--- src/rtl/mem_arb_pkg.sv ---
// Purpose: shared types and constants for the unified-memory arbiter.
//   arb_state_t      arbiter state encoding (IDLE / BUSY_I / BUSY_D)
//   PORT_IF, PORT_D  requester identifiers used by the grant selection
//   CNT_W            latency counter width
//   mem_lat_legal()  range check for the memory latency parameter
package mem_arb_pkg;

    typedef enum logic [1:0] {
        IDLE   = 2'd0,
        BUSY_I = 2'd1,
        BUSY_D = 2'd2
    } arb_state_t;

    localparam logic PORT_IF = 1'b0;
    localparam logic PORT_D  = 1'b1;

    localparam int unsigned CNT_W       = 4;
    localparam int unsigned MEM_LAT_MIN = 1;
    localparam int unsigned MEM_LAT_MAX = 15;

    // True when a latency fits the 4-bit counter without wrapping.
    function automatic bit mem_lat_legal(input int unsigned lat);
        return (lat >= MEM_LAT_MIN) && (lat <= MEM_LAT_MAX);
    endfunction

endpackage

--- src/rtl/mem_lat_counter.sv ---
// Purpose: down-counter that times one memory access.
//   clk, rst    clock, asynchronous active-low clear
//   i_load      load i_load_val (has priority over decrement)
//   i_load_val  value loaded at the grant edge (latency - 1)
//   i_dec       decrement request, saturates at zero
//   o_zero_c    combinational flag: counter is zero
module mem_lat_counter
    import mem_arb_pkg::*;
#(
    parameter int unsigned W = CNT_W
) (
    input  logic         clk,
    input  logic         rst,
    input  logic         i_load,
    input  logic [W-1:0] i_load_val,
    input  logic         i_dec,
    output logic         o_zero_c
);

    logic [W-1:0] r_cnt;

    // Load on grant, count down while busy.
    always_ff @(posedge clk or negedge rst) begin
        if (!rst) begin
            r_cnt <= '0;
        end else if (i_load) begin
            r_cnt <= i_load_val;
        end else if (i_dec && (r_cnt != '0)) begin
            r_cnt <= r_cnt - W'(1);
        end
    end

    assign o_zero_c = (r_cnt == '0);

endmodule

--- src/rtl/mem_arbiter.sv ---
// Purpose: shares one single-port fixed-latency memory between the fetch port
// and the data port. Data requests win over fetch; each access holds mem_en for
// MEM_LAT cycles, then pulses the port's ack with registered read data.
//   clk, rst                     clock, asynchronous active-low reset
//   if_req/if_addr               fetch request and address
//   if_rdata/if_ack              fetched word and 1-cycle completion pulse
//   d_rd/d_wr/d_addr/d_wdata     data read/write request, address, write data
//   d_rdata/d_ack                load data and 1-cycle completion pulse
//   mem_en/mem_we/mem_addr/
//   mem_wdata/mem_rdata          unified memory interface
//   stall                        combinational: a request is still outstanding
module mem_arbiter
    import mem_arb_pkg::*;
#(
    parameter int unsigned ADDR_W  = 32,
    parameter int unsigned DATA_W  = 32,
    parameter int unsigned MEM_LAT = 2
) (
    input  logic              clk,
    input  logic              rst,
    input  logic              if_req,
    input  logic [ADDR_W-1:0] if_addr,
    output logic [DATA_W-1:0] if_rdata,
    output logic              if_ack,
    input  logic              d_rd,
    input  logic              d_wr,
    input  logic [ADDR_W-1:0] d_addr,
    input  logic [DATA_W-1:0] d_wdata,
    output logic [DATA_W-1:0] d_rdata,
    output logic              d_ack,
    output logic              mem_en,
    output logic              mem_we,
    output logic [ADDR_W-1:0] mem_addr,
    output logic [DATA_W-1:0] mem_wdata,
    input  logic [DATA_W-1:0] mem_rdata,
    output logic              stall
);

    // An out-of-range latency falls back to the longest the counter can time.
    localparam int unsigned LAT = mem_lat_legal(MEM_LAT) ? MEM_LAT : MEM_LAT_MAX;

    arb_state_t        r_state, w_state_nxt;
    logic              r_mem_en, w_mem_en_nxt;
    logic              r_mem_we, w_mem_we_nxt;
    logic [ADDR_W-1:0] r_mem_addr, w_mem_addr_nxt;
    logic [DATA_W-1:0] r_mem_wdata, w_mem_wdata_nxt;
    logic [DATA_W-1:0] r_if_rdata, w_if_rdata_nxt;
    logic [DATA_W-1:0] r_d_rdata, w_d_rdata_nxt;
    logic              r_if_ack, w_if_ack_nxt;
    logic              r_d_ack, w_d_ack_nxt;

    logic w_cnt_load;
    logic w_cnt_dec;
    logic w_cnt_zero_c;
    logic w_d_pend;
    logic w_i_pend;
    logic w_sel_port;

    mem_lat_counter #(
        .W (CNT_W)
    ) u_lat_cnt (
        .clk        (clk),
        .rst        (rst),
        .i_load     (w_cnt_load),
        .i_load_val (CNT_W'(LAT - 1)),
        .i_dec      (w_cnt_dec),
        .o_zero_c   (w_cnt_zero_c)
    );

    // A requester whose ack is high this cycle is masked so its still-high
    // request is not granted a second time.
    assign w_d_pend   = (d_rd | d_wr) & ~r_d_ack;
    assign w_i_pend   = if_req & ~r_if_ack;
    assign w_sel_port = w_d_pend ? PORT_D : PORT_IF;

    // State and registered outputs.
    always_ff @(posedge clk or negedge rst) begin
        if (!rst) begin
            r_state     <= IDLE;
            r_mem_en    <= 1'b0;
            r_mem_we    <= 1'b0;
            r_mem_addr  <= '0;
            r_mem_wdata <= '0;
            r_if_rdata  <= '0;
            r_d_rdata   <= '0;
            r_if_ack    <= 1'b0;
            r_d_ack     <= 1'b0;
        end else begin
            r_state     <= w_state_nxt;
            r_mem_en    <= w_mem_en_nxt;
            r_mem_we    <= w_mem_we_nxt;
            r_mem_addr  <= w_mem_addr_nxt;
            r_mem_wdata <= w_mem_wdata_nxt;
            r_if_rdata  <= w_if_rdata_nxt;
            r_d_rdata   <= w_d_rdata_nxt;
            r_if_ack    <= w_if_ack_nxt;
            r_d_ack     <= w_d_ack_nxt;
        end
    end

    // Next-state and next-output logic.
    always_comb begin
        w_state_nxt     = r_state;
        w_mem_en_nxt    = r_mem_en;
        w_mem_we_nxt    = r_mem_we;
        w_mem_addr_nxt  = r_mem_addr;
        w_mem_wdata_nxt = r_mem_wdata;
        w_if_rdata_nxt  = r_if_rdata;
        w_d_rdata_nxt   = r_d_rdata;
        w_if_ack_nxt    = 1'b0;
        w_d_ack_nxt     = 1'b0;
        w_cnt_load      = 1'b0;
        w_cnt_dec       = 1'b0;

        unique case (r_state)
            IDLE: begin
                if (w_d_pend || w_i_pend) begin
                    w_cnt_load   = 1'b1;
                    w_mem_en_nxt = 1'b1;
                    if (w_sel_port == PORT_D) begin
                        w_state_nxt     = BUSY_D;
                        w_mem_we_nxt    = d_wr;    // rd & wr together is a write
                        w_mem_addr_nxt  = d_addr;
                        w_mem_wdata_nxt = d_wdata;
                    end else begin
                        w_state_nxt    = BUSY_I;
                        w_mem_we_nxt   = 1'b0;
                        w_mem_addr_nxt = if_addr;
                    end
                end
            end
            BUSY_I, BUSY_D: begin
                if (w_cnt_zero_c) begin
                    w_state_nxt  = IDLE;
                    w_mem_en_nxt = 1'b0;
                    w_mem_we_nxt = 1'b0;
                    if (r_state == BUSY_I) begin
                        w_if_ack_nxt   = 1'b1;
                        w_if_rdata_nxt = mem_rdata;
                    end else begin
                        w_d_ack_nxt = 1'b1;
                        if (!r_mem_we) begin
                            w_d_rdata_nxt = mem_rdata;
                        end
                    end
                end else begin
                    w_cnt_dec = 1'b1;
                end
            end
            default: begin
                w_state_nxt  = IDLE;
                w_mem_en_nxt = 1'b0;
                w_mem_we_nxt = 1'b0;
            end
        endcase
    end

    assign mem_en    = r_mem_en;
    assign mem_we    = r_mem_we;
    assign mem_addr  = r_mem_addr;
    assign mem_wdata = r_mem_wdata;
    assign if_rdata  = r_if_rdata;
    assign d_rdata   = r_d_rdata;
    assign if_ack    = r_if_ack;
    assign d_ack     = r_d_ack;

    // Holds the pipeline while any request is still waiting for its ack.
    assign stall = (if_req & ~r_if_ack) | ((d_rd | d_wr) & ~r_d_ack);

endmodule
--- config.mk ---
export PLATFORM = ihp-sg13g2
export DESIGN_NAME = mem_arbiter
export DESIGN_NICKNAME = d
export VERILOG_FILES = /design/src/rtl/mem_arb_pkg.sv /design/src/rtl/mem_lat_counter.sv /design/src/rtl/mem_arbiter.sv
export SDC_FILE = /design/constraint.sdc
export NUM_CORES = 1
export LEC_CHECK = 0
export BUFFER_PORTS_ARGS = -buffer_cell sg13g2_buf_2
export CELL_PAD_IN_SITES_DETAIL_PLACEMENT = 1
export CELL_PAD_IN_SITES_GLOBAL_PLACEMENT = 1
export CORE_MARGIN = 25
export CORE_UTILIZATION = 40
export CTS_CLUSTER_SIZE = 5
export DETAILED_ROUTE_END_ITERATION = 10
export MAX_ROUTING_LAYER = Metal4
export PLACE_DENSITY_LB_ADDON = 0.1
export SLEW_MARGIN = 5
export SYNTH_ARGS = -nofsm -noshare
export SYNTH_HDL_FRONTEND = slang
export SYNTH_SLANG_ARGS = --single-unit
--- constraint.sdc ---
create_clock -name clk -period 1.5 [get_ports clk]
set_input_delay 0.3 -clock clk [delete_from_list [all_inputs] [get_ports clk]]
set_output_delay 0.3 -clock clk [all_outputs]
set_load 0.1 [all_outputs]
==> results.sh, run 1 <==
export IMPL_drt_iter0_drc=101
export IMPL_post_synth_and_or_nand_nor_area_fraction_pct=2.83
export IMPL_switchingPower_mw=9.45
export IMPL_synth_most_common_cell="mux2_1"
export IMPL_power_frac_seq_pct=35.7
export IMPL_placeableCoreArea_um2=25500
export IMPL_clock_path_buffers=3
export IMPL_power_frac_comb_pct=44.5
export IMPL_dp_worst_setup_slack_ns=0.0829
export IMPL_overflow=0
export IMPL_min_period_ns=1.34
export IMPL_grt_setup_unrepaired="no"
export IMPL_worstSetupPathType="reg -> out"
export IMPL_well_tap_count=0
export IMPL_io_pins=266
export IMPL_cts_root_buf="buf_8"
export IMPL_cts_clk_slew_worst_paths_ns=0.03
export IMPL_syn_to_final_growth_pct=40.2
export IMPL_ys_ff_latch=138
export IMPL_wl_metal4_um=72
export IMPL_ys_seq_area_share_pct=65.1
export IMPL_dieWidth_um=211
export IMPL_synth_fp_nets=502
export IMPL_wl_metal2_um=14100
export IMPL_synthesis_area_um2=10400
export IMPL_chipHeight_um=211
export IMPL_hp_class="in -> reg"
export IMPL_start_kind="flip-flop"
export IMPL_fmax_mhz=748
export IMPL_antenna_found_initial=0
export IMPL_yosys_top_cells_area="dfrbpq_1 65%, mux2_1 28%, buf_8 0.91%, o21ai_1 0.87%, buf_4 0.84%"
export IMPL_wl_metal3_um=12800
export IMPL_wl_per_cell_um=37.0
export IMPL_synthFlopType="dfrbpq_1"
export IMPL_firstDrtPassIters=4
export IMPL_grt_pass1_vias=4832
export IMPL_cts_max_level=5
export IMPL_max_slew_margin_rel_pct=88.9
export IMPL_worstReg2RegStart="u_lat_cnt.r_cnt[0]"
export IMPL_track_usage_pct=10.9
export IMPL_vias=4093
export IMPL_critPathArrivalTime_ns=1.04
export IMPL_grt_pass1_wl_um=38400
export IMPL_drcViolationCount=0
export IMPL_switching_share_pct=41.6
export IMPL_p_int_mw=13.3
export IMPL_yosysTopAreaCellShare_pct=65.1
export IMPL_violations="max-fanout violations"
export IMPL_hold_buffers=0
export IMPL_synth_xor_area_share_pct=0
export IMPL_tritoncts="done"
export IMPL_yosys_warnings=1
export IMPL_end_kind="primary output"
export IMPL_synth_common_cells="160 x mux2_1, 138 x dfrbpq_1, 10 x o21ai_1"
export IMPL_postCtsSetupBuffers=0
export IMPL_hp_start="d_wdata[19]"
export IMPL_clock_latency_ns=0.37
export IMPL_dieArea_um2=44600
export IMPL_place_hpwl_um=22200
export IMPL_diodes=0
export IMPL_clkSinkCount=138
export IMPL_cts_resized=0
export IMPL_crit_start="if_ack"
export IMPL_layout_drive_gt1_share_pct=45.3
export IMPL_worst_slew_pin_slew_ns=0.278
export IMPL_synth_cell_types=21
export IMPL_finalMaxSlewViolations=0
export IMPL_whs_ns=0.130
export IMPL_drt_total_wl_um=27000
export IMPL_synth_area_leader_cell="dfrbpq_1"
export IMPL_syn_area_per_cell_um2=28.1
export IMPL_cts_buffers=49
export IMPL_crit_required_ns=1.20
export IMPL_start_util_pct=40.8
export IMPL_gp_congestion=0.760
export IMPL_power_share_clock_pct=19.8
export IMPL_cp_max_fo=3
export IMPL_portBuffers=265
export IMPL_synth_compound_area_share_pct=1.26
export IMPL_ant_nets=0
export IMPL_final_net_count=854
export IMPL_fin_crit_sh_pct=89.1
export IMPL_hold_viol_final=0
export IMPL_finalPower_mw=22.7
export IMPL_ir_drop_mv=12.2
export IMPL_grt_max_degree=17
export IMPL_max_cap_violations=0
export IMPL_drv_fanout=1
export IMPL_synth_comb_area_leader="multiplexers"
export IMPL_routed_via_density=5.61
export IMPL_synthCells=369
export IMPL_fp_row_count=42
export IMPL_fin_skew_ns=0.00648
export IMPL_status="complete, but fails checks"
export IMPL_fin_ws_ns=0.164
export IMPL_p_leak_nw=746
export IMPL_power_density_nw_per_um2=1560
export IMPL_final_setup_viol_count=0
export IMPL_synth_mux_area_share_pct=28.0
-- final timing paths --
path	endpoint	slack [ns]	depth (start not counted)
hold reg to reg	u_lat_cnt.r_cnt[3]	0.29	1
min in group asynchronous	mem_wdata[24]	0.32	2
setup / recovery	stall	0.16	3
setup reg to reg	if_rdata[2]	0.19	5
max in group asynchronous	mem_wdata[27]	0.79	3
hold / removal	mem_wdata[19]	0.13	2
-- power groups by stage --
stage / clock, mW / sequential, mW / combinational (mW)
final: 4.50 / 8.10 / 10.1
after global routing: 4.73 / 8.27 / 10.5
after CTS: 4.56 / 8.14 / 10.2
after detailed placement: 0 / 8.15 / 10.2
after global placement: 0 / 8.13 / 10.1
after floorplan: 0 / 13.9 / 2.28
-- kinds of logic (layout without fill, tap and decap cells) --
| group | count (synthesis) | in the layout |
|---|---|---|
| multiplexers | 160 | 160 |
| AND/OR/NAND/NOR | 33 | 33 |
| flip-flops | 138 | 138 |
| buffers and inverters | 24 | 384 |
| AO/OA/AOI/OAI | 14 | 14 |
-- routing by layer --
metal	track usage [%]	share of wire [%]	up-vias
Metal5	-	0	-
Metal1	-	-	2141
Metal3	13.5	48	11
Metal4	0	0.27	0
Metal2	18.6	52	1941
-- metrics by stage --
stage / setup TNS, ns / utilization [%] / instance area (um^2) / instances
after global routing: 0 / 57.2 / 14600 / 729
after floorplan: -12.01 / - / 10400 / 369
after CTS: 0 / 57.2 / 14600 / 729
after detailed placement: 0 / 51.1 / 13000 / 670
final: 0 / 57.2 / 14600 / 729
after global placement: 0 / 51.1 / 13000 / 670
-- layout make-up --
| cell class | count | area (um^2) |
|---|---|---|
| fillers | 1520 | 10900 |
| flip-flops and latches | 138 | 6760 |
| multi-input cells | 207 | 3330 |
| repair buffers | 324 | 2910 |
| clock buffers | 49 | 1500 |
| clock inverters | 10 | 54.4 |
| inverters | 1 | 5.44 |
-- sequential cells by signal (all words and copies together) (netlist names), 2 cells and up --
| signal | flops |
|---|---|
| if_rdata | 32 |
| mem_addr | 32 |
| r_state | 2 |
| d_rdata | 32 |
| mem_wdata | 32 |
| u_lat_cnt.r_cnt | 4 |
-- worst max-delay path: stages (launching register included) --
cell	delay, ns
dfrbpq_1	0.17
nand2b_1	0.12
o21ai_1	0.10
buf_2	0.27
-- placed cells by master (no fill, tap or decap), types with 2 or more instances in the layout --
cell	synthesis	layout
and2_1	4	4
nor2b_1	3	3
a21oi_1	3	3
o21ai_1	10	10
nor3_1	2	2
inv_1	1	11
buf_8	4	36
nand2b_1	4	4
nor2_1	7	7
buf_2	9	275
dfrbpq_1	138	137
buf_1	4	45
buf_16	0	16
nand2_1	8	8
mux2_1	160	160
Note: power is estimated with default switching activity, not from simulation.
==> run 2: changes to the inputs <==
--- a/config.mk
+++ b/config.mk
@@ -6,4 +6,5 @@
 export NUM_CORES = 1
 export LEC_CHECK = 0
+export ABC_CLOCK_PERIOD_IN_PS = 1500
 export BUFFER_PORTS_ARGS = -buffer_cell sg13g2_buf_2
 export CELL_PAD_IN_SITES_DETAIL_PLACEMENT = 1
==> constraint.sdc (replaced) <==
create_clock -name clk -period 1.5 [get_ports clk]
set_input_delay 0.075 -clock clk [delete_from_list [all_inputs] [get_ports clk]]
set_output_delay 0.075 -clock clk [all_outputs]
set_load 0.1 [all_outputs]
==> run 2 against run 1 <==
Effect of this change:
- the run still ends with max-fanout violations unresolved
- routed wire length grew 13%
- non-clock buffer count rose by 125
- clock power about the same
- final area is 14% higher
- total power is 1.6% higher
- first-iteration DRC count up 90%
- global-route usage is 1.4 points higher
- largest cell class unchanged
==> results.sh, run 2 (same netlist as run 1, synthesis figures left out) <==
export IMPL_routed_via_density=5.44
export IMPL_cts_max_level=5
export IMPL_hold_viol_final=0
export IMPL_max_slew_margin_rel_pct=87.6
export IMPL_wl_metal3_um=13600
export IMPL_wl_metal4_um=231
export IMPL_drv_fanout=1
export IMPL_mostFrequentLayoutCells="274 x buf_2, 160 x mux2_1, 137 x dfrbpq_1"
export IMPL_worst_slew_pin_slew_ns=0.311
export IMPL_syn_to_final_growth_pct=59.9
export IMPL_antenna_found_initial=0
export IMPL_vias=4649
export IMPL_well_tap_count=0
export IMPL_hp_class="in -> reg"
export IMPL_grt_pass1_vias=5339
export IMPL_p_leak_nw=646
export IMPL_cts_buffers=49
export IMPL_worstReg2RegStart="d_ack"
export IMPL_final_setup_viol_count=0
export IMPL_end_kind="flip-flop"
export IMPL_finalMaxSlewViolations=0
export IMPL_min_period_ns=1.42
export IMPL_worstSetupPathType="in -> reg"
export IMPL_power_density_nw_per_um2=1390
export IMPL_fin_crit_sh_pct=94.9
export IMPL_dpl_cell_area_um2=13000
export IMPL_drcViolationCount=0
export IMPL_whs_ns=0.0276
export IMPL_crit_path_end="mem_addr[12]"
export IMPL_power_frac_comb_pct=45.3
export IMPL_p_int_mw=13.5
export IMPL_r2r_worst_path_cells=6
export IMPL_clock_path_buffers=3
export IMPL_grt_max_degree=17
export IMPL_switching_share_pct=41.5
export IMPL_stdcell_area_um2=16600
export IMPL_portBuffers=265
export IMPL_io_pins=266
export IMPL_clkSinkCount=138
export IMPL_wl_per_cell_um=35.6
export IMPL_gp_congestion=0.762
export IMPL_grt_setup_unrepaired="no"
export IMPL_wl_metal2_um=16600
export IMPL_ir_drop_mv=17.3
export IMPL_cp_max_fo=8
export IMPL_fin_skew_ns=0.00520
export IMPL_fmax_mhz=703
export IMPL_place_hpwl_um=21800
export IMPL_track_usage_pct=12.4
export IMPL_power_share_clock_pct=19.4
export IMPL_dieArea_um2=44600
export IMPL_overflow=0
export IMPL_cts_root_buf="buf_8"
export IMPL_final_common_cell="buf_2"
export IMPL_clock_latency_ns=0.36
export IMPL_power_frac_seq_pct=35.3
export IMPL_finalPower_mw=23.1
export IMPL_start_util_pct=40.8
export IMPL_crit_required_ns=1.74
export IMPL_critPathArrivalTime_ns=1.67
export IMPL_fp_row_count=42
export IMPL_tritoncts="done"
export IMPL_max_cap_violations=0
export IMPL_layout_drive_gt1_share_pct=38.4
export IMPL_crit_start="d_wr"
export IMPL_final_net_count=979
export IMPL_rrSetupSlack_ns=0.11
export IMPL_switchingPower_mw=9.59
export IMPL_status="complete, but fails checks"
export IMPL_drt_total_wl_um=30400
export IMPL_setup_tns_ns=0
export IMPL_drt_iter0_drc=192
export IMPL_dieWidth_um=211
export IMPL_cts_clk_slew_worst_paths_ns=0.02
export IMPL_ant_nets=0
export IMPL_start_kind="input pin"
export IMPL_chipHeight_um=211
export IMPL_diodes=0
export IMPL_reg2reg_to="mem_addr[12]"
export IMPL_grt_pass1_wl_um=43800
export IMPL_firstDrtPassIters=4
export IMPL_violations="max-fanout violations"
export IMPL_placeableCoreArea_um2=25500
## run 2: changes by cell type in the layout (fill, tap and decap cells not counted), sizes merged
cell	previous run	this run
buf	373	370
dlygate4sd3	0	128
## run 2: cell type report
type,count,area [um^2]
clock inverter,10,54.4
fill,1426,8850
inverter,1,5.44
sequential,138,6760
timing repair buffer,449,4950
multi-input combinational,207,3330
clock buffer,49,1500
## run 2: metal layers
metal | track usage [%] | vias up | share of wire, %
Metal5 | - | - | 0
Metal4 | 0.0881 | 0 | 0.76
Metal3 | 14.1 | 34 | 45
Metal2 | 22.4 | 2222 | 55
Metal1 | - | 2393 | -
## run 2: worst max-delay path, cell delays in order
cell	delay, ns
dlygate4sd3_1	0.36
buf_2	0.09
nor2_1	0.07
nor2_2	0.12
buf_8	0.12
buf_2	0.15
mux2_1	0.19
dlygate4sd3_1	0.38
mux2_1	0.11
## run 2: power by group through the flow
stage | logic, mW | registers, mW | clock network [mW]
2_1_floorplan | 2.28 | 13.9 | 0
3_3_place_gp | 10.1 | 8.13 | 0
3_5_place_dp | 10.2 | 8.16 | 0
4_1_cts | 10.5 | 8.14 | 4.53
5_1_grt | 10.8 | 8.30 | 4.70
6_report | 10.5 | 8.16 | 4.47
## run 2: worst min path at each step
stage | startpoint | slack [ns] | depth (start not counted) | end
6_report | if_addr[23] | 0.03 | 3 | mem_addr[23]
4_1_cts | if_addr[23] | 0.0008 | 3 | mem_addr[23]
3_3_place_gp | d_wdata[28] | 0.27 | 2 | mem_wdata[28]
5_1_grt | if_req | 0.02 | 4 | r_state[0]
2_1_floorplan | rst | 0.17 | 0 | d_rdata[0]
3_5_place_dp | d_wdata[6] | 0.27 | 2 | mem_wdata[6]
## run 2: stage by stage
step	cells	util, %	setup WS [ns]
final	854	65.2	0.0766
after global routing	854	65.2	0.0197
after CTS	854	65.2	0.0144
after detailed placement	667	50.9	0.206
after global placement	667	50.9	0.279
after floorplan	369	-	-0.362
## run 2: repair_timing
item / CTS / global route
hold endpoints to repair: 129 / 0
gates resized for setup: 0 / 1
endpoints found under the setup margin: 0 / 9
hold buffers: 128 / 0
setup buffers: 0 / 0
==> run 3: changes to the inputs <==
Settings changed: ABC_AREA from default to 1, CORE_UTILIZATION 40 to 39, CTS_CLUSTER_SIZE 5 to 7.
==> run 3 against run 2 <==
Effect of this change:
- the flow still finishes with violations (max-fanout violations)
- sequential power barely moved
- combinational power barely moved
- flip-flop and latch count did not move
- via count rose by 30%
- register-to-register slack improved by 0.02 ns
- fmax rose by 4.1%
- total power rose by 1.2%
- routed wire length rose by 19%
- clock-buffer cell count did not move
- hold slack improved by 0.0071 ns
==> results.sh, run 3 <==
export IMPL_status="complete, but fails checks"
export IMPL_violations="max-fanout violations"
export IMPL_ys_ff_latch=138
export IMPL_start_kind="flip-flop"
export IMPL_clock_latency_ns=0.37
export IMPL_end_kind="flip-flop"
export IMPL_hold_viol_final=0
export IMPL_max_cap_violations=0
export IMPL_grt_max_degree=17
export IMPL_min_period_ns=1.37
export IMPL_final_common_cell="buf_2"
export IMPL_clock_path_buffers=3
export IMPL_fin_skew_ns=0.00767
export IMPL_dieWidth_um=219
export IMPL_synth_most_common_cell="dfrbpq_1"
export IMPL_grt_setup_unrepaired="no"
export IMPL_worst_slew_pin_slew_ns=0.282
export IMPL_cts_clk_slew_worst_paths_ns=0.03
export IMPL_diodes=0
export IMPL_finalMaxSlewViolations=0
export IMPL_crit_buf_inv=3
export IMPL_reg2reg_to="mem_addr[3]"
export IMPL_syn_area_per_cell_um2=18.1
export IMPL_mostFrequentLayoutCells="282 x buf_2, 138 x dfrbpq_1, 129 x dlygate4sd3_1"
export IMPL_worstReg2RegStart="d_ack"
export IMPL_whs_ns=0.0347
export IMPL_yosys_warnings=1
export IMPL_overflow=0
export IMPL_place_inst=926
export IMPL_layout_drive_gt1_share_pct=35.9
export IMPL_vias=6043
export IMPL_worstSetupPathType="reg -> reg"
export IMPL_grt_pass1_wl_um=53300
export IMPL_fin_cells=1115
export IMPL_synth_fp_nets=746
export IMPL_cpPeakStageDelay_ns=0.41
export IMPL_finalPower_mw=23.4
export IMPL_multi_input_area_um2=3480
export IMPL_synth_common_cells="138 x dfrbpq_1, 120 x nand2_1, 99 x o21ai_1"
export IMPL_gp_congestion=0.757
export IMPL_fillers=1752
export IMPL_synthFlopType="dfrbpq_1"
export IMPL_drcViolationCount=0
export IMPL_io_pins=266
export IMPL_ir_drop_mv=12.1
export IMPL_chipHeight_um=219
export IMPL_ant_nets=0
export IMPL_register_area_um2=6760
export IMPL_tritoncts="done"
export IMPL_synth_area_leader_cell="dfrbpq_1"
export IMPL_synthesis_area_um2=11100
export IMPL_critPathArrivalTime_ns=1.61
export IMPL_final_setup_viol_count=0
export IMPL_critical_path_slowest_cell="dlygate4sd3_1"
export IMPL_dieArea_um2=47800
export IMPL_holdPathEnd="r_state[0]"
export IMPL_portBuffers=265
export IMPL_p_leak_nw=711
export IMPL_hp_start="if_req"
export IMPL_place_hpwl_um=25500
export IMPL_well_tap_count=0
export IMPL_drt_iter0_drc=301
export IMPL_cp_max_fo=7
export IMPL_yosysTopAreaCellShare_pct=61.0
export IMPL_yosys_top_cells_area="dfrbpq_1 61%, o21ai_1 8.1%, nand2_1 7.9%, nand2_2 6.0%, mux2_1 5.2%"
export IMPL_fp_row_count=44
export IMPL_fin_crit_sh_pct=91.1
export IMPL_grt_pass1_vias=6627
export IMPL_routed_via_density=5.42
export IMPL_track_usage_pct=13.8
export IMPL_firstDrtPassIters=4
export IMPL_cts_max_level=5
export IMPL_placeableCoreArea_um2=27900
export IMPL_crit_top_cell="o21ai_1"
export IMPL_r2r_worst_path_cells=7
export IMPL_final_net_count=1240
export IMPL_power_density_nw_per_um2=1340
export IMPL_start_util_pct=39.7
export IMPL_clkSinkCount=138
export IMPL_crit_required_ns=1.74
export IMPL_antenna_found_initial=0
export IMPL_setup_tns_ns=0
export IMPL_fin_ws_ns=0.133
export IMPL_dp_worst_setup_slack_ns=0.184
export IMPL_rrSetupSlack_ns=0.13
export IMPL_hp_class="in -> reg"
export IMPL_ys_seq_area_share_pct=61.0
export IMPL_synth_cell_types=18
export IMPL_cts_root_buf="buf_8"
export IMPL_cpLargestDelayFamily="buffers and inverters"
export IMPL_whs_path_depth=5
export IMPL_drv_fanout=1
export IMPL_syn_to_final_growth_pct=57.1
export IMPL_max_slew_margin_rel_pct=88.8
export IMPL_cts_buffers=49
export IMPL_fmax_mhz=732
export IMPL_path_cells="nor2_2, buf_2, buf_1, nand2_1, o21ai_1, dlygate4sd3_1, o21ai_1"
export IMPL_synthCells=613
export IMPL_drt_total_wl_um=36100
export IMPL_wl_per_cell_um=32.4
run 3: cell types whose count changed after synthesis, moves of 3 or more:
cell,delta
and2_1,-4
buf_2,+14
inv_1,+75
mux2_1,-128
nand2_1,+112
nand2_2,+61
nand3_1,+37
nor2_1,-3
nor2_2,+3
nor2b_1,-3
o21ai_1,+89
run 3: stage by stage:
step                      area [um^2]  utilization [%]
after floorplan                 11100                -
after global placement          13700             49.1
after detailed placement        13700             49.1
after CTS                       17400             62.2
after global routing            17400             62.3
final                           17400             62.3
run 3: where the power goes:
part,switching [mW],internal (mW)
clock,1.40,3.18
combinational,8.14,2.46
sequential,0.734,7.46
run 3: metal layers:
metal | GRT usage, % | routed length (um)
Metal5 | - | 0
Metal4 | 0.624 | 824
Metal3 | 14.3 | 14700
Metal2 | 26.3 | 20600
run 3: how the worst max path moves through the flow:
stage / endpoint / cells past startpoint / start / slack (ns)
after floorplan: mem_addr[25] / 8 / d_ack / 0.07
after global placement: mem_wdata[22] / 4 / d_ack / 0.19
after detailed placement: if_rdata[3] / 7 / u_lat_cnt.r_cnt[1] / 0.18
after CTS: mem_addr[3] / 7 / d_ack / 0.02
after global routing: mem_addr[22] / 7 / d_ack / 0.02
final: mem_addr[3] / 7 / d_ack / 0.13
run 3: worst reg2reg max path, stage delays in order (launching register included):
cell	delay, ns
dfrbpq_1	0.21
nor2_2	0.14
buf_2	0.16
buf_1	0.14
nand2_1	0.08
o21ai_1	0.04
dlygate4sd3_1	0.41
o21ai_1	0.07
run 3: area by class of cell:
| class | count | area share, % |
|---|---|---|
| clock buffers | 49 | 8.64 |
| multi-input cells | 362 | 20.0 |
| inverters | 76 | 2.38 |
| repair buffers | 480 | 29.8 |
| clock inverters | 10 | 0.313 |
| flip-flops and latches | 138 | 38.8 |
run 3: cells by family (layout without fill, tap and decap cells):
kind of cell              count (synthesis)  count (layout)  synth area share, %
and+or+nand+nor                         229             229                 17.8
DFF                                     138             138                 61.0
buffers and inverters                   113             615                 7.68
AOI/OAI and AO/OA                       100             100                 8.18
muxes                                    32              32                 5.24
xor gates and xnor gates                  1               1                0.131
run 3: timing repair:
action,CTS,global route
endpoints found under the setup margin,0,17
hold buffers,129,0
setup buffers,0,1
resized for setup,0,4
endpoints found under the hold margin,129,0
